[config.mk]
export PLATFORM = ihp-sg13g2
export DESIGN_NAME = instruction_fetch
export DESIGN_NICKNAME = d
export VERILOG_FILES = /design/src/rtl/instruction_fetch.sv
export SDC_FILE = /design/constraint.sdc
export NUM_CORES = 1
export LEC_CHECK = 0
export BUFFER_PORTS_ARGS = -buffer_cell sg13g2_buf_2
export CAP_MARGIN = 0
export CORE_MARGIN = 22
export CORE_UTILIZATION = 61
export DETAILED_ROUTE_END_ITERATION = 8
export GPL_TIMING_DRIVEN = 0
export PLACE_DENSITY = 0.85
export SYNTH_ARGS = -nofsm -noshare
export SYNTH_HDL_FRONTEND = slang
export SYNTH_SLANG_ARGS = --single-unit
[constraint.sdc]
create_clock -name CLK -period 4.3 [get_ports CLK]
set_input_delay 0.645 -clock CLK [delete_from_list [all_inputs] [get_ports CLK]]
set_output_delay 0.645 -clock CLK [all_outputs]
set_load 0.005 [all_outputs]
[src/rtl/instruction_fetch.sv]
// Instruction fetch unit: requests a word from instruction memory, holds it for
// downstream execute, then advances CurrentPC sequentially or by a branch offset.
module instruction_fetch #(
  parameter int unsigned MAX_WAIT = 15
) (
  input  logic        CLK,
  input  logic        resetl,
  input  logic [63:0] startPC,
  output logic        IMemReq,
  output logic [63:0] IMemAddr,
  input  logic        IMemAck,
  input  logic [31:0] IMemData,
  output logic        InstrValid,
  output logic [31:0] Instruction,
  output logic [25:0] Imm26,
  output logic [1:0]  Ctrl,
  input  logic [63:0] BusImm,
  input  logic        Branch,
  input  logic        Uncondbranch,
  input  logic        Zero,
  input  logic        ExDone,
  output logic [63:0] CurrentPC,
  output logic        Timeout
);

  typedef enum logic [1:0] {StIdle, StFetch, StIssue, StError} state_e;

  localparam logic [7:0] MaxWaitW = 8'(MAX_WAIT);

  state_e      state_q;
  logic [63:0] pc_q;
  logic [31:0] instr_q;
  logic        instr_valid_q;
  logic        imem_req_q;
  logic        timeout_q;
  logic [7:0]  wait_cnt_q;

  logic [7:0]  wait_cnt_inc;
  logic        taken;
  logic [63:0] pc_seq;
  logic [63:0] pc_br;
  logic [63:0] pc_next;
  logic [1:0]  ctrl;

  assign wait_cnt_inc = wait_cnt_q + 8'd1;

  // PC arithmetic wraps modulo 2^64 by construction.
  assign taken   = Uncondbranch | (Branch & Zero);
  assign pc_seq  = pc_q + 64'd4;
  assign pc_br   = pc_q + (BusImm << 2);
  assign pc_next = taken ? pc_br : pc_seq;

  // Immediate format for the sign extender, highest priority first.
  always_comb begin
    ctrl = 2'b00;
    if (instr_q[31:26] == 6'b000101) begin
      ctrl = 2'b11;
    end else if (instr_q[31:24] == 8'b10110100) begin
      ctrl = 2'b10;
    end else if (instr_q[28:26] == 3'b100) begin
      ctrl = 2'b01;
    end
  end

  always_ff @(posedge CLK) begin
    if (!resetl) begin
      state_q       <= StIdle;
      pc_q          <= startPC;
      instr_q       <= 32'd0;
      instr_valid_q <= 1'b0;
      imem_req_q    <= 1'b0;
      timeout_q     <= 1'b0;
      wait_cnt_q    <= 8'd0;
    end else begin
      unique case (state_q)
        StIdle: begin
          state_q    <= StFetch;
          imem_req_q <= 1'b1;
          wait_cnt_q <= 8'd0;
        end
        StFetch: begin
          // An ack on the final wait cycle still wins over the timeout.
          if (IMemAck) begin
            instr_q       <= IMemData;
            instr_valid_q <= 1'b1;
            imem_req_q    <= 1'b0;
            state_q       <= StIssue;
          end else if (wait_cnt_inc == MaxWaitW) begin
            wait_cnt_q <= wait_cnt_inc;
            imem_req_q <= 1'b0;
            timeout_q  <= 1'b1;
            state_q    <= StError;
          end else begin
            wait_cnt_q <= wait_cnt_inc;
          end
        end
        StIssue: begin
          if (ExDone) begin
            pc_q          <= pc_next;
            instr_valid_q <= 1'b0;
            imem_req_q    <= 1'b1;
            wait_cnt_q    <= 8'd0;
            state_q       <= StFetch;
          end
        end
        StError: begin
          imem_req_q    <= 1'b0;
          instr_valid_q <= 1'b0;
          timeout_q     <= 1'b1;
        end
        default: begin
          state_q <= StError;
        end
      endcase
    end
  end

  assign IMemReq     = imem_req_q;
  assign IMemAddr    = pc_q;
  assign InstrValid  = instr_valid_q;
  assign Instruction = instr_q;
  assign Imm26       = instr_q[25:0];
  assign Ctrl        = ctrl;
  assign CurrentPC   = pc_q;
  assign Timeout     = timeout_q;

endmodule
**Word-level counts from Yosys, hierarchy flattened**

Cells that the tools add are included.

- Register bits after elaboration: 109
- Latch bits: 0
- Memory bits (writable): 0
- Bits in read-only memories: 0
- Input port bits: 167
- Output and inout port bits: 191
- Word-level logic and storage cells: 61
- Memories: 0

- Add/subtract/negate cells: 3
- Multiply operators: 0
- Div/mod/pow operators: 0
- Magnitude comparators: 0
- Equal/unequal tests: 14
- Shifts and indexed selects: 0
- Multiplexer cells: 24
- Bitwise logic cells: 2
- Reductions and logical operators: 11

Operator list:

| cell | count |
|---|---|
| $mux W64 | 4 |
| $add A64 B3 Y64 const B | 1 |
| $add A64 B64 Y64 | 1 |
| $pmux W8 S3 | 1 |
| $mux W8 | 2 |
| $reduce_and A3 Y1 | 4 |
| $mux W2 | 5 |
| $add A8 B1 Y8 const B | 1 |
| $eq A8 B4 Y1 const B | 1 |
| $eq A8 B8 Y1 const B | 1 |
| $mux W1 | 8 |
| $ne A2 B2 Y1 const B | 4 |
| $eq A6 B3 Y1 const B | 1 |
| $pmux W2 S3 | 1 |
| $reduce_and A2 Y1 | 3 |
| $reduce_bool A3 Y1 | 2 |
| $eq A2 B2 Y1 const B | 2 |
| $ne A2 B1 Y1 const B | 2 |
| $pmux W1 S4 | 1 |
| $eq A3 B3 Y1 const B | 1 |
| $ne A3 B3 Y1 const B | 1 |
| $pmux W1 S3 | 1 |
| $eq A2 B1 Y1 const B | 1 |
| $logic_not A2 Y1 | 1 |
| 4 further kinds | 4 |

**Longest topological paths before layout**

Gate-level depths: netlist of the first run.

- Depth after elaboration: 6
- Depth in mapped cells: 21
- Depth with buffers taken out: 14

**Least setup slack after synthesis of the first run**

OpenSTA, ideal clock, no wires.

- Path kind: input to register
- Start: in Uncondbranch
- End: reg pc_q[59], in the netlist CurrentPC[59]
- Setup time: 128 ps
- Arrival time: 2614 ps
- Required time: 4172 ps
- Path slack: 1558 ps
- Stages: 19
- Path buffers: 5
- Path through: buf_8 > a21o_1 > buf_8 > buf_8 > a21oi_1 > or4_1 > a221oi_1 > nand4_1 > o21ai_1 > buf_4 > a21oi_2 > o21ai_1 > buf_2 > a21oi_2 > a21oi_2 > o21ai_1 > a221oi_1 > xnor2_1 > a21oi_1

- Longest elaborated chain between the ends: 5

RTL lines:

| item | RTL line | source |
|---|---|---|
| from (decl) | 19 | `input logic Uncondbranch,` |
| $or A1 B1 Y1 | 48 | `assign taken = Uncondbranch \| (Branch & Zero);` |
| $mux W64 | 51 | `assign pc_next = taken ? pc_br : pc_seq;` |
| $mux W64 | 98 | `if (ExDone) begin` |
| $mux W64 | 75 | `unique case (state_q)` |
| $mux W64 | 66 | `if (!resetl) begin` |
| to (signal assigned) | 68 | `pc_q <= startPC;` |
| to (signal assigned) | 99 | `pc_q <= pc_next;` |
| to (decl) | 31 | `logic [63:0] pc_q;` |

No other way between the ends. The select of a mux whose other input is x is not followed.
A chain may end at the register's enable or synchronous reset.

**Final worst setup path of the first run**

- Start: in Zero
- End: reg pc_q[43], in the netlist CurrentPC[43]

- Longest elaborated chain between the ends: 6

RTL lines:

| item | RTL line | source |
|---|---|---|
| from (decl) | 20 | `input logic Zero,` |
| $and A1 B1 Y1 | 48 |  |
| $or A1 B1 Y1 | 48 |  |
| $mux W64 | 51 |  |
| $mux W64 | 98 |  |
| $mux W64 | 75 |  |
| $mux W64 | 66 |  |

No other way between the ends. The select of a mux whose other input is x is not followed.

==> reports/results.md, run 1 <==
Timing
* **Layout Skew** 0.00449 ns
* **portion of the clock cycle consumed by the worst path in the final layout** 98.3%
* **max-fanout violation count** 1
* **worst setup slack after layout** 0.0737 ns
* **max-slew violation total from the final report** 0
* **final number of setup-violating endpoints** 0
* **unrepaired setup endpoints after global routing** no
* **final-report hold violation count** 0
* **Achievable Freq** 0.237 GHz
* **Setup TNS** 0 ns
* **worst slew margin relative to its limit** 83.5%
* **slew of the pin with the lowest slew margin** 0.413 ns
* **post-layout min period** 4.23 ns

Clock tree
* **clock-pin slew reported for the worst setup and hold paths after clock tree synthesis** 0.03 ns
* **total clock sinks** 109
* **Skew-Pair Late Insertion Delay** 0.30 ns
* **CTS max path bufs** 2
* **number of setup buffers added after CTS** 0
* **root buffer selected by CTS** sg13g2_buf_8
* **H-tree lvl count** 4
* **CTS tree** built
* **Post-CTS Hold Buffers** 0
* **clock buffer count from CTS** 17

Global route
* **initial antenna violation count** 0
* **number of global-route vias before repair** 14429
* **maximum number of pins on one net before global-route repair** 17
* **Tot GR Track Use** 16.2%
* **Remaining Overflow, GRT** 0
* **global-route wire length before repair** 103000 um

Synthesis
* **part of the Yosys area used for sequential elements** 23.9%
* **flip-flop cell with the highest count after synthesis** sg13g2_dfrbpq_1
* **area fraction of the dominant cell type after synthesis** 23.9%
* **synthesized instance count** 1941
* **largest area contributor in the netlist** sg13g2_dfrbpq_1
* **area of the mapped netlist** 22300 sq um
* **number of distinct library cells after synthesis** 35
* **count of synthesis-stage warnings from yosys** 1
* **cell with the most instances after synthesis** sg13g2_buf_1
* **synth cell count leaders** sg13g2_buf_1, sg13g2_nor2_1, sg13g2_o21ai_1
* **dominant cells by area after synthesis** sg13g2_dfrbpq_1, sg13g2_buf_1, sg13g2_o21ai_1
* **synthesized area per cell** 11.5 sq um
* **flip-flop and latch count after synthesis** 109

Setup path
* **Critical Path RT** 4.48 ns
* **CP max FO** 8
* **data arrival time of the critical path** 4.41 ns
* **critical setup path kind** input pin to flip-flop
* **Setup crit end kind** flip-flop
* **startpoint class of the critical path** input pin

Final layout
* **count of nets after finishing** 2663
* **flip-flop and latch area** 5340 sq um
* **utilization after layout** 76.3%
* **design area** 27600 sq um
* **share of layout cells above drive strength 1** 16.4%
* **area added between synthesis and finish** 23.5%
* **fillcell total** 1829
* **multi-input gate area in the final layout** 14000 sq um
* **number of antenna repair diodes** 0

Pwr
* **overall power** 3.58 mW
* **fraction of power consumed by sequential logic** 41.6%
* **part of the total power dissipated in combinational logic** 33.7%
* **Net Sw Power** 1.06 mW
* **net switching fraction of the power** 29.6%
* **Pwr per Cell Area** 130 nW/um^2
* **P_int** 2.52 mW
* **leak pwr** 679 nW
* **VDD IR max** 4200 uV
* **clock group share of total power** 24.7%

Placement
* **half-perimeter wire length after detailed placement** 57500 um
* **dpl cell area** 26700 sq um
* **final weighted congestion of routability-driven global placement** 0.612
* **buffers added on ports** 298
* **Place WS** -1.15 ns

Floorplan
* **height of the die** 235 um
* **number of placed I/O pins** 358
* **Taps Inserted** 0
* **Initial Utilization** 61.8%
* **standard cell core area** 36100 sq um
* **Die Footprint** 55300 sq um
* **standard-cell row count** 50
* **die outline width** 235 um

Drt
* **count of unresolved DRC violations after routing** 0
* **number of routed nets with antenna violations** 0
* **Pre-Repair DR Iteration Count** 7
* **1st-iter DRT viols** 1152
* **Via-to-Cell Ratio** 6.24
* **vias post-DR** 15575
* **post-detailed-routing wire length** 69500 um
* **mean routed wirelength per cell** 27.8 um

Outcome
* **outcome** finished, violations left
* **violations in the final reports** fanout limit

Job
* **reported max-cap violation count** 0

Worst hold path
* **Worst Hold Class** flip-flop to flip-flop

[routing by layer]
metal	up-vias	wire length, um	global-route usage [%]
Metal5	-	181	0.0252
Metal3	996	29700	24.4
Metal1	7500	-	-
Metal4	20	6670	1.88
Metal2	7059	32900	40.5
[power by group through the flow]
stage                     clock network, mW  logic [mW]  registers, mW
after global placement                    0        1.09           1.50
after CTS                             0.890        1.18           1.49
after floorplan                           0       0.769           1.49
final                                 0.884        1.21           1.49
after detailed placement                  0        1.16           1.50
after global routing                  0.924        1.31           1.50
[cell type report]
class                           count  area share, %
Clock buffer                       17           2.72
Multi-Input combinational cell   1438           50.6
Inverter                           64           1.26
Buffer                            329           9.70
Sequential cell                   109           19.4
Tie cell                          109           2.87
Timing Repair Buffer              428           13.4
Clock inverter                      3         0.0593
[worst max-delay path, stage by stage]
cell             delay [ns]
sg13g2_buf_2           0.07
sg13g2_a21o_1          0.13
sg13g2_buf_8           0.09
sg13g2_buf_8           0.08
sg13g2_buf_2           0.16
sg13g2_buf_4           0.16
sg13g2_buf_2           0.16
sg13g2_buf_2           0.15
sg13g2_buf_1           0.24
sg13g2_buf_2           0.18
sg13g2_buf_2           0.19
sg13g2_buf_2           0.15
sg13g2_buf_1           0.23
sg13g2_buf_2           0.18
sg13g2_buf_2           0.12
sg13g2_buf_1           0.21
sg13g2_buf_2           0.17
sg13g2_buf_2           0.17
sg13g2_buf_1           0.16
sg13g2_buf_2           0.23
sg13g2_a22oi_1         0.15
sg13g2_xnor2_1         0.12
sg13g2_mux2_1          0.18
sg13g2_nand2b_1        0.08
[stage by stage]
| stage | instances | hold slack, ns |
|---|---|---|
| floorplan | 2049 | 0.269 |
| global placement | 2347 | 0.280 |
| detailed placement | 2477 | 0.282 |
| CTS | 2497 | 0.296 |
| global route | 2497 | 0.317 |
| finish | 2497 | 0.291 |
[path summary, 6_finish.rpt]
check / slack (ns) / start / end / cells after the start
max: 0.07 / Zero / CurrentPC[43]$_DFFE_PP_ / 24
min: 0.29 / Timeout$_SDFFE_PN0P_ / Timeout$_SDFFE_PN0P_ / 2
max reg2reg: 1.40 / CurrentPC[26]$_DFFE_PP_ / CurrentPC[62]$_DFFE_PP_ / 17
min reg2reg: 0.29 / Timeout$_SDFFE_PN0P_ / Timeout$_SDFFE_PN0P_ / 2
[state kept, by name, summed over array words and instances (netlist names)]
register	flops
CurrentPC	64
Instruction	32
wait_cnt_q	8
state_q	2
IMemReq	1
InstrValid	1
Timeout	1
[cells by family (layout without fill, tap and decap cells)]
family	count (synthesis)	count (layout)	share of synthesized area, %
AND/OR/NAND/NOR	759	759	29.0
AO/OA/AOI/OAI	531	531	23.6
buffers and inverters	393	841	13.5
XOR/XNOR	137	137	8.91
flip-flops	109	109	23.9
multiplexers	11	11	0.895
other	1	109	0.0325
[repair_timing]
action / CTS / global route
resized for setup: 14 / 6
gates cloned: 0 / 0
endpoints found under the setup margin: 43 / 43
[cells in the final DEF (no fill, tap or decap), drive strengths merged, types with 74 or more instances in the layout]
| cell type | n |
|---|---|
| a21oi | 193 |
| a22oi | 78 |
| buf | 774 |
| dfrbpq | 109 |
| nand2 | 142 |
| nand3 | 76 |
| nor2 | 232 |
| nor2b | 74 |
| o21ai | 196 |
| tiehi | 109 |
| xnor2 | 90 |
No activity file was read; power rests on OpenSTA's default activity.
==> run 2: changes to the inputs <==
--- a/config.mk
+++ b/config.mk
@@ -7,6 +7,7 @@
 export LEC_CHECK = 0
 export BUFFER_PORTS_ARGS = -buffer_cell sg13g2_buf_2
 export CAP_MARGIN = 0
+export CORE_ASPECT_RATIO = 0.8
 export CORE_MARGIN = 22
 export CORE_UTILIZATION = 61
 export DETAILED_ROUTE_END_ITERATION = 8
==> reports/results.md, run 2 (synthesized netlist as in run 1, its figures left out) <==
Timing
* **max-slew violation total from the final report** 0, unchanged
* **final-report hold violation count** 0, unchanged
* **final number of setup-violating endpoints** 0, unchanged
* **portion of the clock cycle consumed by the worst path in the final layout** 98.3%, about the same
* **post-layout min period** 4.23 ns, -0.000530 ns
* **worst slack on hold paths** 0.299 ns, +0.00767 ns
* **slew of the pin with the lowest slew margin** 0.401 ns, -0.0114 ns
* **worst slew margin relative to its limit** 84.0%, +0.45 points
* **unrepaired setup endpoints after global routing** no
* **max-fanout violation count** 1, unchanged
* **Achievable Freq** 0.237 GHz, about the same
* **worst setup slack after layout** 0.0742 ns, +0.000530 ns
* **Setup TNS** 0 ns, unchanged
* **Layout Skew** 0.00519 ns, +0.000700 ns

Pwr
* **leak pwr** 688 nW, +1.3%
* **Net Sw Power** 1.07 mW, +1.3%
* **fraction of power consumed by sequential logic** 41.4%, -0.2 points
* **part of the total power dissipated in combinational logic** 33.9%, +0.2 points
* **Pwr per Cell Area** 130 nW/um^2, +0.38%
* **P_int** 2.52 mW, about the same
* **clock group share of total power** 24.6%, about the same
* **net switching fraction of the power** 29.9%, +0.26 points
* **VDD IR max** 4730 uV, +13%

Setup path
* **startpoint class of the critical path** input pin
* **CP peak stage delay** 0.23 ns, about the same
* **Critical Path RT** 4.47 ns, about the same
* **ordered list of cells on the worst path** buf_2, a21o_1, buf_8, buf_8, buf_1, buf_4, buf_2, buf_2, buf_2, buf_2, buf_2, buf_2, buf_2, buf_2, buf_2, buf_1, buf_2, buf_2, buf_1, buf_2, o21ai_1, a221oi_1, xnor2_1, a21oi_1
* **CP max FO** 8, unchanged
* **critical setup path kind** input pin to flip-flop
* **cell with the biggest individual delay on the critical path** sg13g2_buf_1
* **Setup crit end kind** flip-flop
* **Most common cell on crit path** sg13g2_buf_2
* **data arrival time of the critical path** 4.40 ns, about the same

Clock tree
* **Post-CTS Hold Buffers** 0, unchanged
* **CTS tree** built
* **root buffer selected by CTS** sg13g2_buf_8
* **CTS max path bufs** 2, unchanged
* **number of setup buffers added after CTS** 0, unchanged
* **clock buffer count from CTS** 17, unchanged
* **total clock sinks** 109, unchanged
* **clock-pin slew reported for the worst setup and hold paths after clock tree synthesis** 0.03 ns, about the same
* **Skew-Pair Late Insertion Delay** 0.31 ns, about the same
* **H-tree lvl count** 4, unchanged

Drt
* **post-detailed-routing wire length** 71600 um, +2.9%
* **vias post-DR** 15701, +0.81%
* **Pre-Repair DR Iteration Count** 5, -2
* **count of unresolved DRC violations after routing** 0, unchanged
* **mean routed wirelength per cell** 28.7 um, +2.9%
* **Via-to-Cell Ratio** 6.29, +0.81%
* **number of routed nets with antenna violations** 0, unchanged
* **1st-iter DRT viols** 1633, +42%

Final layout
* **design area** 27600 sq um, about the same
* **max reg flops** 64, unchanged
* **number of antenna repair diodes** 0, unchanged
* **share of layout cells above drive strength 1** 16.4%, +0.040 points
* **Finished Layout Cells** 2497, unchanged
* **count of nets after finishing** 2663, unchanged
* **top library cells by usage in the layout, fill and taps aside** sg13g2_buf_1, sg13g2_buf_2, sg13g2_nor2_1
* **most common library cell in the layout ignoring fill and taps** sg13g2_buf_1
* **area added between synthesis and finish** 23.5%, about the same

Outcome
* **outcome** finished, violations left
* **violations in the final reports** fanout limit

Floorplan
* **Initial Utilization** 61.4%, -0.39 points
* **height of the die** 215 um, -8.6%
* **die outline width** 258 um, +9.6%
* **standard cell core area** 36300 sq um, +0.63%
* **standard-cell row count** 45, -10%
* **Die Footprint** 55500 sq um, +0.19%
* **number of placed I/O pins** 358, unchanged
* **Taps Inserted** 0, unchanged

Placement
* **half-perimeter wire length after detailed placement** 58800 um, +2.3%
* **buffers added on ports** 298, unchanged
* **Place WS** -1.19 ns, -0.0462 ns
* **placed cells** 2477, unchanged
* **dpl cell area** 26700 sq um, unchanged
* **final weighted congestion of routability-driven global placement** 0.581, -5.1%

Job
* **reported max-cap violation count** 0, unchanged

Global route
* **Remaining Overflow, GRT** 0, unchanged
* **initial antenna violation count** 0, unchanged
* **maximum number of pins on one net before global-route repair** 17, unchanged
* **number of global-route vias before repair** 14459, +0.21%
* **global-route wire length before repair** 104000 um, +1.1%
* **Tot GR Track Use** 16.6%, +0.36 points

Worst hold path
* **Worst Hold Class** flip-flop to flip-flop

run 2: changes by cell type in the layout (fill, tap and decap cells not counted):
cell           previous run  this run
sg13g2_buf_1            377       375
sg13g2_buf_2            362       363
sg13g2_buf_4             12        13
sg13g2_nor3_1            35        36
sg13g2_nor3_2             2         1
run 2: final timing paths:
path / end / slack [ns] / cells past startpoint / start
hold reg to reg: Timeout$_SDFFE_PN0P_ / 0.30 / 2 / Timeout$_SDFFE_PN0P_
setup reg to reg: CurrentPC[59]$_DFFE_PP_ / 1.41 / 19 / CurrentPC[12]$_DFFE_PP_
setup / recovery: CurrentPC[28]$_DFFE_PP_ / 0.07 / 24 / Zero
hold / removal: Timeout$_SDFFE_PN0P_ / 0.30 / 2 / Timeout$_SDFFE_PN0P_
run 2: layer usage:
metal | global-route usage (%) | vias up | wire length [um]
Metal2 | 40.3 | 7002 | 32500
Metal1 | - | 7513 | -
Metal5 | 0 | - | 379
Metal3 | 25.4 | 1135 | 30500
Metal4 | 2.58 | 51 | 8200
run 2: layout make-up:
| cell class | count | area (sq um) |
|---|---|---|
| clock inverter | 3 | 16.3 |
| fill | 1885 | 8780 |
| timing repair buffer | 428 | 3690 |
| multi-input combinational | 1438 | 13900 |
| clock buffer | 17 | 749 |
| sequential | 109 | 5340 |
| inverter | 64 | 348 |
| tie | 109 | 791 |
| buffer | 329 | 2670 |
run 2: power by group through the flow:
stage,registers [mW],logic [mW],clock network [mW]
6_report,1.49,1.22,0.885
5_1_grt,1.50,1.31,0.928
4_1_cts,1.49,1.18,0.892
3_5_place_dp,1.50,1.17,0
3_3_place_gp,1.50,1.09,0
2_1_floorplan,1.49,0.769,0
run 2: stage by stage:
stage | utilization (%) | power (mW)
floorplan | - | 2.26
global placement | 71.0 | 2.59
detailed placement | 73.6 | 2.67
CTS | 75.8 | 3.57
global route | 75.8 | 3.74
finish | 75.8 | 3.59
run 2: what timing repair did:
item / CTS / global route
gates cloned: 0 / 0
resized for setup: 16 / 6
setup endpoints to repair: 47 / 40
run 2: critical path: cells and delay by family:
family / cells / cell delay (ns)
AO/OA/AOI/OAI: 4 / 0.50
XOR/XNOR: 1 / 0.15
buffers and inverters: 19 / 3.08
